`config.mk`:
```
export PLATFORM = ihp-sg13g2
export DESIGN_NAME = bcd_to_bin_converter
export DESIGN_NICKNAME = d
export VERILOG_FILES = /design/src/rtl/bcd_to_bin_converter.sv
export SDC_FILE = /design/constraint.sdc
export NUM_CORES = 1
export LEC_CHECK = 0
export ABC_AREA = 1
export BUFFER_PORTS_ARGS = -buffer_cell sg13g2_buf_2
export CORE_MARGIN = 20
export CORE_UTILIZATION = 25
export DETAILED_ROUTE_END_ITERATION = 8
export GPL_ROUTABILITY_DRIVEN = 0
export PLACE_DENSITY = 0.42
export RECOVER_POWER = 50
export SYNTH_ARGS = -nofsm -noshare
export SYNTH_HDL_FRONTEND = slang
export SYNTH_SLANG_ARGS = --single-unit
```
`constraint.sdc`:
```
create_clock -name clk -period 1.5 [get_ports clk]
set_clock_uncertainty 0.2 [all_clocks]
set_input_delay 0.15 -clock clk [delete_from_list [all_inputs] [get_ports clk]]
set_output_delay 0.15 -clock clk [all_outputs]
set_load 0.02 [all_outputs]
```
`src/rtl/bcd_to_bin_converter.sv`:
```
// bcd_to_bin_converter: sequential reverse double-dabble, packed BCD in, binary out, one shift step per clock
//   params : DIGITS BCD digits on bcd_in, OUT_W result width (>= 4*DIGITS, zero-extended)
//   in     : clk, rst_n (async active-low), bcd_in, in_valid, out_ready
//   out    : in_ready (IDLE), bin_out (held while out_valid), out_valid, err (non-BCD input, only with BCD_CHECK_EN)
//   macro  : BCD_CHECK_EN enables input digit checking; undefined -> err is always 0
module bcd_to_bin_converter #(
    parameter int DIGITS = 3,
    parameter int OUT_W  = 24
) (
    input  logic                  clk,
    input  logic                  rst_n,
    input  logic [4*DIGITS-1:0]   bcd_in,
    input  logic                  in_valid,
    output logic                  in_ready,
    output logic [OUT_W-1:0]      bin_out,
    output logic                  out_valid,
    input  logic                  out_ready,
    output logic                  err
);
    localparam int BW = 4*DIGITS;
    localparam int CW = $clog2(BW+1);
    typedef enum logic [1:0] {IDLE, SHIFT, DONE} state_t;
    state_t state, state_nx;
    logic [BW-1:0] bcd_reg, bin_reg, bcd_raw, bcd_sh, bin_sh;
    logic [CW-1:0] cnt;
    logic bad_in, bad_reg, finish;
    // one step: shift right across both halves, then pull every digit that reached >= 8 back by 3
    always_comb begin
        {bcd_raw, bin_sh} = {bcd_reg, bin_reg} >> 1;
        bcd_sh = bcd_raw;
        for (int d = 0; d < DIGITS; d++)
            bcd_sh[4*d+:4] = bcd_raw[4*d+:4] >= 4'd8 ? bcd_raw[4*d+:4] - 4'd3 : bcd_raw[4*d+:4];
    end
`ifdef BCD_CHECK_EN
    always_comb begin
        bad_in = 1'b0;
        for (int d = 0; d < DIGITS; d++)
            bad_in = bad_in | (bcd_in[4*d+:4] > 4'd9);
    end
`else
    assign bad_in = 1'b0;
`endif
    // a bad input spends a single edge in SHIFT, so the error result appears one edge after accept
    assign finish    = bad_reg || cnt == CW'(BW);
    assign in_ready  = state == IDLE;
    assign out_valid = state == DONE;
    always_comb begin
        state_nx = state;
        state_nx = (state == IDLE  && in_valid)  ? SHIFT :
                   (state == SHIFT && finish)    ? DONE  :
                   (state == DONE  && out_ready) ? IDLE  : state;
    end
    always_ff @(posedge clk or negedge rst_n) begin
        if (!rst_n) begin
            state   <= IDLE;
            bcd_reg <= '0;
            bin_reg <= '0;
            cnt     <= '0;
            bad_reg <= 1'b0;
            bin_out <= '0;
            err     <= 1'b0;
        end else begin
            state <= state_nx;
            if (state == IDLE && in_valid) begin
                bcd_reg <= bcd_in;
                bin_reg <= '0;
                cnt     <= '0;
                bad_reg <= bad_in;
            end else if (state == SHIFT) begin
                if (finish) begin
                    bin_out <= bad_reg ? '0 : OUT_W'(bin_reg);
                    err     <= bad_reg;
                end else begin
                    bcd_reg <= bcd_sh;
                    bin_reg <= bin_sh;
                    cnt     <= cnt + 1'b1;
                end
            end else if (state == DONE && out_ready) begin
                err <= 1'b0;
            end
        end
    end
endmodule

```
`ihp-sg13g2_excerpts/config.mk`:
```
# Some lines of ihp-sg13g2/config.mk
# The design's config.mk overrides what is set with ?=.
export DONT_USE_CELLS += \
sg13g2_lgcp_1 \
sg13g2_sighold \
sg13g2_slgcp_1 \
sg13g2_dfrbp_2
export CORE_MARGIN ?= 17.5
export PLACE_DENSITY ?= 0.65
export MIN_ROUTING_LAYER    ?= Metal2
export MAX_ROUTING_LAYER    ?= Metal5
```
`ihp-sg13g2_excerpts/tech.lef`:
```
# Some lines of ihp-sg13g2/lef/sg13g2_tech.lef
LAYER Metal2
  TYPE ROUTING ;
  DIRECTION VERTICAL ;
  PITCH 0.48 ;
  WIDTH 0.20 ;
END Metal2
LAYER Metal3
  TYPE ROUTING ;
  DIRECTION HORIZONTAL ;
  PITCH 0.42 ;
  WIDTH 0.20 ;
END Metal3
LAYER Metal4
  TYPE ROUTING ;
  DIRECTION VERTICAL ;
  PITCH 0.48 ;
  WIDTH 0.20 ;
END Metal4
LAYER Metal5
  TYPE ROUTING ;
  DIRECTION HORIZONTAL ;
  PITCH 0.42 ;
  WIDTH 0.20 ;
END Metal5
# Some lines of ihp-sg13g2/lef/sg13g2_stdcell.lef
SITE CoreSite
  CLASS CORE ;
  SIZE 0.48 BY 3.78 ;
END CoreSite
```
`ihp-sg13g2_excerpts/setRC.tcl`:
```
# Some lines of ihp-sg13g2/setRC.tcl
# kohm/um and pF/um, for estimates until the routed wires are extracted.
set_layer_rc -layer Metal2 -resistance 2.53519E-03 -capacitance 1.69121E-04
set_layer_rc -layer Metal3 -resistance 1.54329E-03 -capacitance 1.82832E-04
set_layer_rc -layer Metal4 -resistance 6.31424E-04 -capacitance 1.66454E-04
set_layer_rc -layer Metal5 -resistance 6.84051E-04 -capacitance 8.57431E-05
set_wire_rc -signal -resistance 2.07259E-03 -capacitance 1.73072E-04
set_wire_rc -clock -resistance 2.48603E-03 -capacitance 1.44812E-04
```
`ihp-sg13g2_excerpts/cells.lib`:
```
/* An excerpt, not the whole library; the values are those that the flow read. It holds, for a
   selection of cell families, the type with the most instances after synthesis of run 1. It also
   covers part of the worst setup path after synthesis of run 1. Delay tables are given for some
   arcs of that path. The other tables are samples, cut to their first index points. Everything else
   is left out. */
/* ihp-sg13g2/lib/sg13g2_stdcell_typ_1p20V_25C.lib */
library (sg13g2_stdcell_typ_1p20V_25C) {
  delay_model : table_lookup;
  capacitive_load_unit (1,pf);
  leakage_power_unit : "1pW";
  time_unit : "1ns";
  voltage_unit : "1V";
  nom_temperature : 25;
  nom_voltage : 1.2;
  operating_conditions (sg13g2_stdcell_typ_1p20V_25C) {
    process : 1;
    temperature : 25;
    voltage : 1.2;
  }
  power_lut_template (POWER_7x7ds1) {
    variable_1 : input_transition_time;
    variable_2 : total_output_net_capacitance;
  }
  lu_table_template (TIMING_DELAY_7x7ds1) {
    variable_1 : input_net_transition;
    variable_2 : total_output_net_capacitance;
  }
  power_lut_template (passive_POWER_7x1ds1) {
    variable_1 : input_transition_time;
  }
  cell (sg13g2_dfrbpq_1) {
    area : 48.9888;
    cell_leakage_power : 510.516;
    pin (Q) {
      direction : "output";
      function : "IQ";
      max_capacitance : 0.3;
    }
    pin (CLK) {
      direction : "input";
      capacitance : 0.00276968;
      rise_capacitance : 0.00296935;
      fall_capacitance : 0.00253673;
      internal_power () {
        rise_power (passive_POWER_7x1ds1) {
          index_1 ("0.0186, 0.0966");
          values ( \
            "0.0110468, 0.0106605" \
          );
        }
      }
    }
    pin (D) {
      direction : "input";
      capacitance : 0.00141962;
      rise_capacitance : 0.00140953;
      fall_capacitance : 0.00142972;
    }
    pin (RESET_B) {
      direction : "input";
      capacitance : 0.00508666;
      rise_capacitance : 0.00509659;
      fall_capacitance : 0.00507838;
    }
    ff (IQ,IQN) {
      clear : "RESET_B'";
      clocked_on : "CLK";
      next_state : "D";
    }
  }
  cell (sg13g2_nand2_1) {
    area : 7.2576;
    cell_leakage_power : 81.2456;
    pin (Y) {
      direction : "output";
      function : "!(A*B)";
      max_capacitance : 0.3;
      timing () {
        related_pin : "B";
        timing_sense : negative_unate;
        timing_type : combinational;
        cell_fall (TIMING_DELAY_7x7ds1) {
          index_1 ("0.0186, 0.0966, 0.174, 0.3294, 0.6408, 1.263, 2.5074");
          index_2 ("0.001, 0.0234, 0.039, 0.0648, 0.108, 0.18, 0.3");
          values ( \
            "0.0350609, 0.128175, 0.191859, 0.297118, 0.473446, 0.766725, 1.25585", \
            "0.0596944, 0.16506, 0.229528, 0.335047, 0.5114, 0.805367, 1.2942", \
            "0.0739712, 0.196359, 0.264002, 0.370969, 0.547623, 0.84148, 1.33094", \
            "0.0923331, 0.247586, 0.323694, 0.43819, 0.618674, 0.913244, 1.40263", \
            "0.116725, 0.327295, 0.421046, 0.55329, 0.750662, 1.05624, 1.54838", \
            "0.151386, 0.445147, 0.56843, 0.735453, 0.970356, 1.31214, 1.83084", \
            "0.202186, 0.606791, 0.781096, 1.00635, 1.30755, 1.72415, 2.31785" \
          );
        }
      }
      internal_power () {
        related_pin : "B";
        rise_power (POWER_7x7ds1) {
          index_1 ("0.0186, 0.0966");
          index_2 ("0.001, 0.0234, 0.039");
          values ( \
            "0.00191815, 0.00206323, 0.00203896", \
            "0.00176814, 0.00192937, 0.00193448" \
          );
        }
      }
    }
    pin (A) {
      direction : "input";
      capacitance : 0.00288593;
      rise_capacitance : 0.00292764;
      fall_capacitance : 0.00284422;
    }
    pin (B) {
      direction : "input";
      capacitance : 0.00297812;
      rise_capacitance : 0.00309603;
      fall_capacitance : 0.0028602;
    }
  }
  cell (sg13g2_nor2_1) {
    area : 7.2576;
    cell_leakage_power : 82.9235;
    pin (Y) {
      direction : "output";
      function : "!(A+B)";
      max_capacitance : 0.3;
      timing () {
        related_pin : "B";
        timing_sense : negative_unate;
        timing_type : combinational;
        cell_rise (TIMING_DELAY_7x7ds1) {
          index_1 ("0.0186, 0.0966, 0.174, 0.3294, 0.6408, 1.263, 2.5074");
          index_2 ("0.001, 0.0234, 0.039, 0.0648, 0.108, 0.18, 0.3");
          values ( \
            "0.0354437, 0.167884, 0.257977, 0.406183, 0.654438, 1.06774, 1.75696", \
            "0.0583183, 0.203188, 0.293381, 0.442158, 0.690831, 1.10461, 1.79402", \
            "0.0706742, 0.236449, 0.327929, 0.476635, 0.725244, 1.14, 1.82824", \
            "0.0875366, 0.294866, 0.395804, 0.54924, 0.798443, 1.21217, 1.90141", \
            "0.110238, 0.382659, 0.507416, 0.682432, 0.944948, 1.36212, 2.05097", \
            "0.139966, 0.503209, 0.664244, 0.885028, 1.19355, 1.64636, 2.34522", \
            "0.178398, 0.659607, 0.878351, 1.16965, 1.5666, 2.11326, 2.89652" \
          );
        }
      }
    }
    pin (A) {
      direction : "input";
      capacitance : 0.00304068;
      rise_capacitance : 0.00301218;
      fall_capacitance : 0.00306918;
    }
    pin (B) {
      direction : "input";
      capacitance : 0.00291906;
      rise_capacitance : 0.00299277;
      fall_capacitance : 0.00284534;
    }
  }
  cell (sg13g2_o21ai_1) {
    area : 9.072;
    cell_leakage_power : 126.64;
    pin (Y) {
      direction : "output";
      function : "!((A1+A2)*B1)";
      max_capacitance : 0.3;
    }
    pin (A1) {
      direction : "input";
      capacitance : 0.00337155;
      rise_capacitance : 0.00346418;
      fall_capacitance : 0.00327892;
    }
    pin (A2) {
      direction : "input";
      capacitance : 0.0033406;
      rise_capacitance : 0.00352754;
      fall_capacitance : 0.00315366;
    }
    pin (B1) {
      direction : "input";
      capacitance : 0.00320963;
      rise_capacitance : 0.00329962;
      fall_capacitance : 0.00311964;
    }
  }
}
```
The excerpt's cells in the synthesized netlist of run 1
{ "synth_cells_by_type": {"columns": ["cell_type", "n", "area_um2"], "rows": [
  ["dfrbpq_1", 42, 2057.5],
  ["nand2_1", 32, 232.2],
  ["nor2_1", 24, 174.2],
  ["o21ai_1", 22, 199.6],
  ["other types (20)", 111, 976.1],
  ["total", 231, 3639.6]
]} }

Cell delays on the worst setup path before layout of run 1
OpenSTA, ideal clock, no wires.
{ "synth_launch": {"path_type": "register -> register", "launch_clk_at_ns": 0.0000} }
{ "synth_path_arcs": {"columns": ["cell_type", "arc", "edge_in_out", "input_slew_ns", "load_cap_pF", "cell_delay_ns"], "rows": [
  ["dfrbpq_1", "CLK->Q", "rise->rise", 0.0000, 0.0206, 0.2045],
  ["inv_2", "A->Y", "rise->fall", 0.0926, 0.0092, 0.0479],
  ["nor2_1", "B->Y", "fall->rise", 0.0328, 0.0082, 0.0832],
  ["nand2_2", "B->Y", "rise->fall", 0.0884, 0.0375, 0.1436],
  ["nand2_2", "A->Y", "fall->rise", 0.1234, 0.0292, 0.1031],
  ["buf_8", "A->X", "rise->rise", 0.0854, 0.0340, 0.1013],
  ["nand2_1", "B->Y", "rise->fall", 0.0332, 0.0031, 0.0487],
  ["o21ai_1", "B1->Y", "fall->rise", 0.0399, 0.0014, 0.0342]
]} }
{ "synth_path_end": {"t_arrival_ns": 0.7665, "required_ns": 1.1736, "slack_ns": 0.4071} }

==> flow_metrics.py, run 1 <==
metrics = {
    "run_status": {
        "status": "complete, no violations",
    },
    "worst_setup_path": {
        "cp_common_cell": "nor2_1",
        "crit_fanout": 7,
        "worstPathCellList": "inv_2 -> nor2_1 -> nor2b_1 -> buf_1 -> nor2_1 -> a21oi_1",
        "crit_buf_inv": 2,
        "start_kind": "flip-flop",
        "crit_path_end_kind": "flip-flop",
        "worstPathArrival_ps": 1220,
        "rr_worst_depth": 6,
        "cp.depth": 6,
        "max_stage_delay_ps": 270,
        "cp_top_family": "simple AND/OR/NAND/NOR gates",
        "crit_type": "reg -> reg",
        "cp_slowest_cell": "nor2b_1",
        "worstPathRequired_ps": 1420,
    },
    "logic_synthesis": {
        "syn-mean-instance-area_um2": 15.8,
        "synth-warning-count": 1,
        "ys_ff_latch": 42,
        "syn_inst": 231,
        "syn-cell-area_um2": 3640,
        "ys_types": 24,
        "ys_seq_area_share_pct": 56.5,
    },
    "placement": {
        "post_dp_cell_area_um2": 4000,
        "dpl.hpwl_um": 5380,
        "portBuffers": 29,
    },
    "sta": {
        "hold_slack_ps": 6.07,
        "worstMarginPinSlew_ps": 248,
        "fmax_mhz": 765,
        "period_share_pct": 87.2,
        "fin_tns_setup_ps": 0,
        "timing.final.hold_violations": 0,
        "drv_fanout": 0,
        "setup_viol": 0,
        "rsz0062_at_grt": "no",
        "slew_headroom_pct": 90.1,
        "finalMaxSlewViolations": 0,
        "period_minus_slack_ps": 1310,
    },
    "floorplanning": {
        "core_um2": 14100,
        "die_area_um2": 25800,
        "fp.dieW_um": 161,
        "num_rows": 31,
        "io_pins": 43,
        "die_h_um": 161,
        "initial_utilization_pct": 25.8,
        "num_tap_cells": 0,
    },
    "final_layout": {
        "multi_input_area_um2": 1220,
        "regArea_um2": 2060,
        "num-fill-cells": 982,
        "n_antenna_cell": 0,
        "syn2layout_area_growth_pct": 19.4,
        "drive_gt1_share_pct": 13.9,
        "nNetsFinal": 315,
        "fin_area_um2": 4350,
        "utilization_pct": 30.8,
    },
    "route": {
        "drt-wirelength-per-cell_um": 23.1,
        "via_per_inst": 5.38,
        "drt-initial-drc-count": 50,
        "wl_metal3_um": 3260,
        "metal2Wirelength_um": 3710,
        "ant_nets": 0,
        "routed_wirelength_um": 6990,
        "num_vias": 1631,
        "dr.pass1.iters": 4,
        "drc": 0,
        "wl_metal4_um": 20,
    },
    "global_route": {
        "grt_pass1_wl_um": 11200,
        "grt_max_degree": 9,
        "grt_pass1_vias": 1784,
        "grt_usage_pct": 3.93,
        "antenna_found_initial": 0,
        "grt_overflow": 0,
    },
    "power_and_ir_drop": {
        "clockPowerShare_pct": 23.9,
        "power_mw": 2.12,
        "power_frac_comb_pct": 4.4,
        "p_leak_nw": 623,
        "p_sw_mw": 0.330,
        "power_frac_seq_pct": 71.7,
        "p_sw_share_pct": 15.6,
        "peakVddDrop_v": 0.00372,
        "p_int_mw": 1.79,
        "power_density_nw_per_um2": 488,
    },
    "cts": {
        "cts_buffer_depth": 2,
        "path_clk_slew_ps": 50,
        "cts_tree": "built",
        "cts_inserted_buffers": 9,
        "cts.sinks": 42,
        "cts_setup_buffers": 0,
        "root_buffer": "buf_4",
        "clk_latency_ps": 240,
        "htreeDepth": 3,
    },
    "min_path": {
        "hold_depth": 4,
        "hold_path_class": "in -> reg",
    },
    "job": {
        "max-cap-violations": 0,
    },
}
[layout make-up]
type	count	share of cell area, %
Clock buffer	9	3.01
Clock inverter	6	0.752
Inverter	24	3.30
Multi-Input combinational cell	142	28.1
Sequential cell	42	47.3
Tie cell	13	2.17
Timing Repair Buffer	67	15.3
[cell families after synthesis]
logic type | Yosys count | synth area share [%]
flops | 42 | 56.5
simple gates | 94 | 21.0
other cells | 1 | 0.199
compound gates | 44 | 11.0
buf+inv | 46 | 9.67
xor+xnor | 4 | 1.60
[placed cells by master, fill, tap and decap left out]
master / netlist / layout
nand4_1: 1 / 1
nor2_1: 24 / 24
inv_2: 1 / 1
or2_1: 1 / 1
inv_4: 2 / 2
nor2b_1: 8 / 8
dlygate4sd3_1: 0 / 12
nand2b_1: 3 / 3
nor3_1: 2 / 2
buf_1: 14 / 28
a22oi_1: 1 / 1
nand2_1: 32 / 32
buf_4: 1 / 10
buf_2: 5 / 25
inv_1: 21 / 27
a21oi_1: 21 / 21
nand2_2: 2 / 2
tielo: 1 / 13
xnor2_1: 3 / 3
buf_8: 2 / 1
o21ai_1: 22 / 22
dfrbpq_1: 42 / 42
nor3_2: 1 / 1
xor2_1: 1 / 1
nand3_1: 20 / 20
[cell usage after synthesis]
library cell   n  area share (%)
a21oi_1       21             5.2
a22oi_1        1            0.30
buf_1         14             2.8
buf_2          5             1.2
buf_4          1            0.40
buf_8          2             1.3
dfrbpq_1      42              57
inv_1         21             3.1
inv_2          1            0.20
inv_4          2            0.60
nand2_1       32             6.4
nand2_2        2            0.60
nand2b_1       3            0.75
nand3_1       20             5.0
nand4_1        1            0.30
nor2_1        24             4.8
nor2b_1        8             2.0
nor3_1         2            0.50
nor3_2         1            0.45
o21ai_1       22             5.5
or2_1          1            0.25
tielo          1            0.20
xnor2_1        3             1.2
xor2_1         1            0.40
[power by group through the flow]
stage / registers (mW) / clock network (mW) / logic [mW]
finish: 1.52 / 0.506 / 0.0937
global route: 1.52 / 0.568 / 0.105
CTS: 1.52 / 0.523 / 0.0947
detailed placement: 1.54 / 0 / 0.0742
global placement: 1.54 / 0 / 0.0758
floorplan: 1.54 / 0 / 0.0449
[worst register-to-register path: cells and delay by family, from the launching register on]
family	cells	stage delay, ps
AO/OA/AOI/OAI	1	60
buffers and inverters	2	260
flip-flops	1	250
AND/OR/NAND/NOR	3	440
[per-stage QoR]
| step | setup slack, ps | cells |
|---|---|---|
| finish | 192 | 303 |
| global route | 61.8 | 303 |
| CTS | 192 | 303 |
| detailed placement | 191 | 276 |
| global placement | 233 | 276 |
| floorplan | 407 | 243 |
[routing by layer]
layer | part of all wire [%] | track usage [%] | vias to the layer above
Metal1 | - | - | 893
Metal2 | 53 | 9.69 | 730
Metal3 | 47 | 6.40 | 8
Metal4 | 0.29 | 0 | 0
Metal5 | 0 | 0 | -
[repair_timing]
action                                  in CTS  in global routing
endpoints found under the setup margin       0                  0
resized for setup                            0                  0
hold buffers                                12                  0
endpoints found under the hold margin       12                  0
[path summary, 6_finish.rpt]
| check | from | endpoint | slack, ps |
|---|---|---|---|
| max | state[0]$_DFFE_PN0P_ | bin_out[8]$_DFFE_PN0P_ | 190 |
| min | bcd_in[0] | bcd_reg[0]$_DFFE_PN0P_ | 6 |
| max reg2reg | state[0]$_DFFE_PN0P_ | bin_out[8]$_DFFE_PN0P_ | 190 |
| min reg2reg | bin_reg[7]$_DFFE_PN0P_ | bin_reg[6]$_DFFE_PN0P_ | 90 |
| max in group asynchronous | rst_n | bin_reg[2]$_DFFE_PN0P_ | 790 |
| min in group asynchronous | rst_n | cnt[1]$_DFFE_PN0P_ | 120 |
No activity file was read; power rests on OpenSTA's default activity.
==> run 2: changes to the inputs <==
--- a/config.mk
+++ b/config.mk
@@ -7,12 +7,15 @@
 export LEC_CHECK = 0
 export ABC_AREA = 1
 export BUFFER_PORTS_ARGS = -buffer_cell sg13g2_buf_2
+export CELL_PAD_IN_SITES_DETAIL_PLACEMENT = 2
+export CELL_PAD_IN_SITES_GLOBAL_PLACEMENT = 2
 export CORE_MARGIN = 20
 export CORE_UTILIZATION = 25
 export DETAILED_ROUTE_END_ITERATION = 8
 export GPL_ROUTABILITY_DRIVEN = 0
-export PLACE_DENSITY = 0.42
+export PLACE_DENSITY = 0.6
 export RECOVER_POWER = 50
+export SLEW_MARGIN = 5
 export SYNTH_ARGS = -nofsm -noshare
 export SYNTH_HDL_FRONTEND = slang
 export SYNTH_SLANG_ARGS = --single-unit
==> run 2 against run 1 <==
Worst setup slack got worse by 19 ps. Register-to-register slack got worse by 20 ps. Power rose by 0.17%. Flip-flop and latch count did not move. Die area did not move.
==> flow_metrics.py, run 2 (same netlist as run 1, synthesis figures left out) <==
metrics = {
    "run_status": {
        "status": "complete, no violations",
    },
    "global_route": {
        "use_metal2_pct": 10.2,
        "metal3_usage_pct": 7.21,
        "grt_max_degree": 9,
        "grt_usage_pct": 4.27,
        "grt-busiest-layer": "Metal2",
        "grt_pass1_vias": 1925,
        "grt_overflow": 0,
        "grt_pass1_wl_um": 12400,
        "gr-usage-metal4_pct": 0,
        "antenna_found_initial": 0,
    },
    "power_and_ir_drop": {
        "power_mw": 2.12,
        "power_density_nw_per_um2": 493,
        "peakVddDrop_v": 0.00348,
        "p_leak_nw": 618,
    },
    "worst_setup_path": {
        "crit_path_end_kind": "flip-flop",
        "cp_common_cell": "nand2_2",
        "cp_slowest_cell": "dfrbpq_1",
        "max_stage_delay_ps": 240,
        "crit_type": "reg -> reg",
        "rr_worst_depth": 6,
        "cp-endpoint": "bin_reg[10]$_DFFE_PN0P_",
        "crit_buf_inv": 2,
        "r2r_start": "state[0]$_DFFE_PN0P_",
        "rr_endpoint": "bin_reg[10]$_DFFE_PN0P_",
        "worstPathArrival_ps": 1240,
        "cp_top_family": "simple AND/OR/NAND/NOR gates",
        "startpoint": "state[0]$_DFFE_PN0P_",
        "start_kind": "flip-flop",
        "cp.depth": 6,
        "rrSetupSlack_ps": 170,
        "worstPathCellList": "inv_2 -> nor2_1 -> nand2_2 -> nand2_2 -> buf_1 -> o21ai_1",
        "crit_fanout": 8,
        "worstPathRequired_ps": 1410,
    },
    "sta": {
        "fin_ws_ps": 173,
        "fmax_mhz": 754,
        "rsz0062_at_grt": "no",
        "finalMaxSlewViolations": 0,
        "fin_tns_setup_ps": 0,
        "worstMarginPinSlew_ps": 247,
        "period_share_pct": 88.4,
        "setup_viol": 0,
        "period_minus_slack_ps": 1330,
        "hold_slack_ps": 10.1,
        "slew_headroom_pct": 90.2,
        "timing.final.hold_violations": 0,
        "drv_fanout": 0,
    },
    "final_layout": {
        "nNetsFinal": 313,
        "utilization_pct": 30.5,
        "final_cell_mix": "42 x dfrbpq_1, 36 x buf_1, 32 x nand2_1",
        "drive_gt1_share_pct": 10.6,
        "fin_cells": 301,
        "fin_area_um2": 4300,
        "final_common_cell": "dfrbpq_1",
        "syn2layout_area_growth_pct": 18.2,
        "n_antenna_cell": 0,
    },
    "route": {
        "via_per_inst": 5.44,
        "ant_nets": 0,
        "drt-initial-drc-count": 38,
        "routed_wirelength_um": 7600,
        "num_vias": 1636,
        "drt-wirelength-per-cell_um": 25.3,
        "dr.pass1.iters": 2,
        "drc": 0,
    },
    "cts": {
        "root_buffer": "buf_4",
        "path_clk_slew_ps": 50,
        "cts_inserted_buffers": 9,
        "cts.sinks": 42,
        "cts_setup_buffers": 0,
        "cts_tree": "built",
        "clk_latency_ps": 230,
        "cts_buffer_depth": 2,
        "htreeDepth": 3,
    },
    "job": {
        "max-cap-violations": 0,
    },
    "floorplanning": {
        "fp.dieW_um": 161,
        "core_um2": 14100,
        "die_h_um": 161,
        "num_rows": 31,
        "num_tap_cells": 0,
        "io_pins": 43,
        "die_area_um2": 25800,
        "initial_utilization_pct": 25.8,
    },
    "placement": {
        "place_inst": 273,
        "dpl.hpwl_um": 5750,
        "portBuffers": 29,
        "pre_cts_slack_ps": 35.8,
        "post_dp_cell_area_um2": 3950,
    },
    "min_path": {
        "hold_path_class": "in -> reg",
    },
}
==> run 2: cell type report <==
type | instances | area [um2]
Tie cell | 13 | 94.3
Timing Repair Buffer | 65 | 619
Clock inverter | 6 | 32.7
Clock buffer | 9 | 131
Sequential cell | 42 | 2060
Inverter | 24 | 143
Fill cell | 1018 | 9810
Multi-Input combinational cell | 142 | 1230
==> run 2: power breakdown <==
part	internal, mW	switching (mW)	total, mW
logic	0.0463	0.0496	0.0960
clock network	0.233	0.274	0.507
registers	1.51	0.00931	1.52
==> run 2: worst min-delay path by stage <==
stage	startpoint	depth (start not counted)	to	slack, ps
after CTS	bcd_in[0]	4	bcd_reg[0]$_DFFE_PN0P_	6
after global routing	bcd_in[0]	4	bcd_reg[0]$_DFFE_PN0P_	7
final	bcd_in[0]	4	bcd_reg[0]$_DFFE_PN0P_	10
after detailed placement	bin_reg[6]$_DFFE_PN0P_	2	bin_reg[5]$_DFFE_PN0P_	90
after floorplan	rst_n	0	bcd_reg[0]$_DFFE_PN0P_	50
after global placement	bin_reg[2]$_DFFE_PN0P_	2	bin_reg[1]$_DFFE_PN0P_	80
==> run 2: repair_timing <==
item,CTS,global route
hold buffers,13,0
hold endpoints to repair,13,0
setup endpoints to repair,0,12
gates resized for setup,0,1
==> run 2: tightest hold or removal path: stages <==
cell      delay (ps)
buf_2             60
nand2b_1          90
o21ai_1           50
a21oi_1           60
==> run 2: metal layers <==
layer | wire length (um) | part of all wire (%) | vias to the layer above
Metal1 | - | - | 892
Metal2 | 4110 | 54 | 740
Metal3 | 3480 | 46 | 4
Metal4 | 13 | 0.17 | 0
Metal5 | 0 | 0 | -
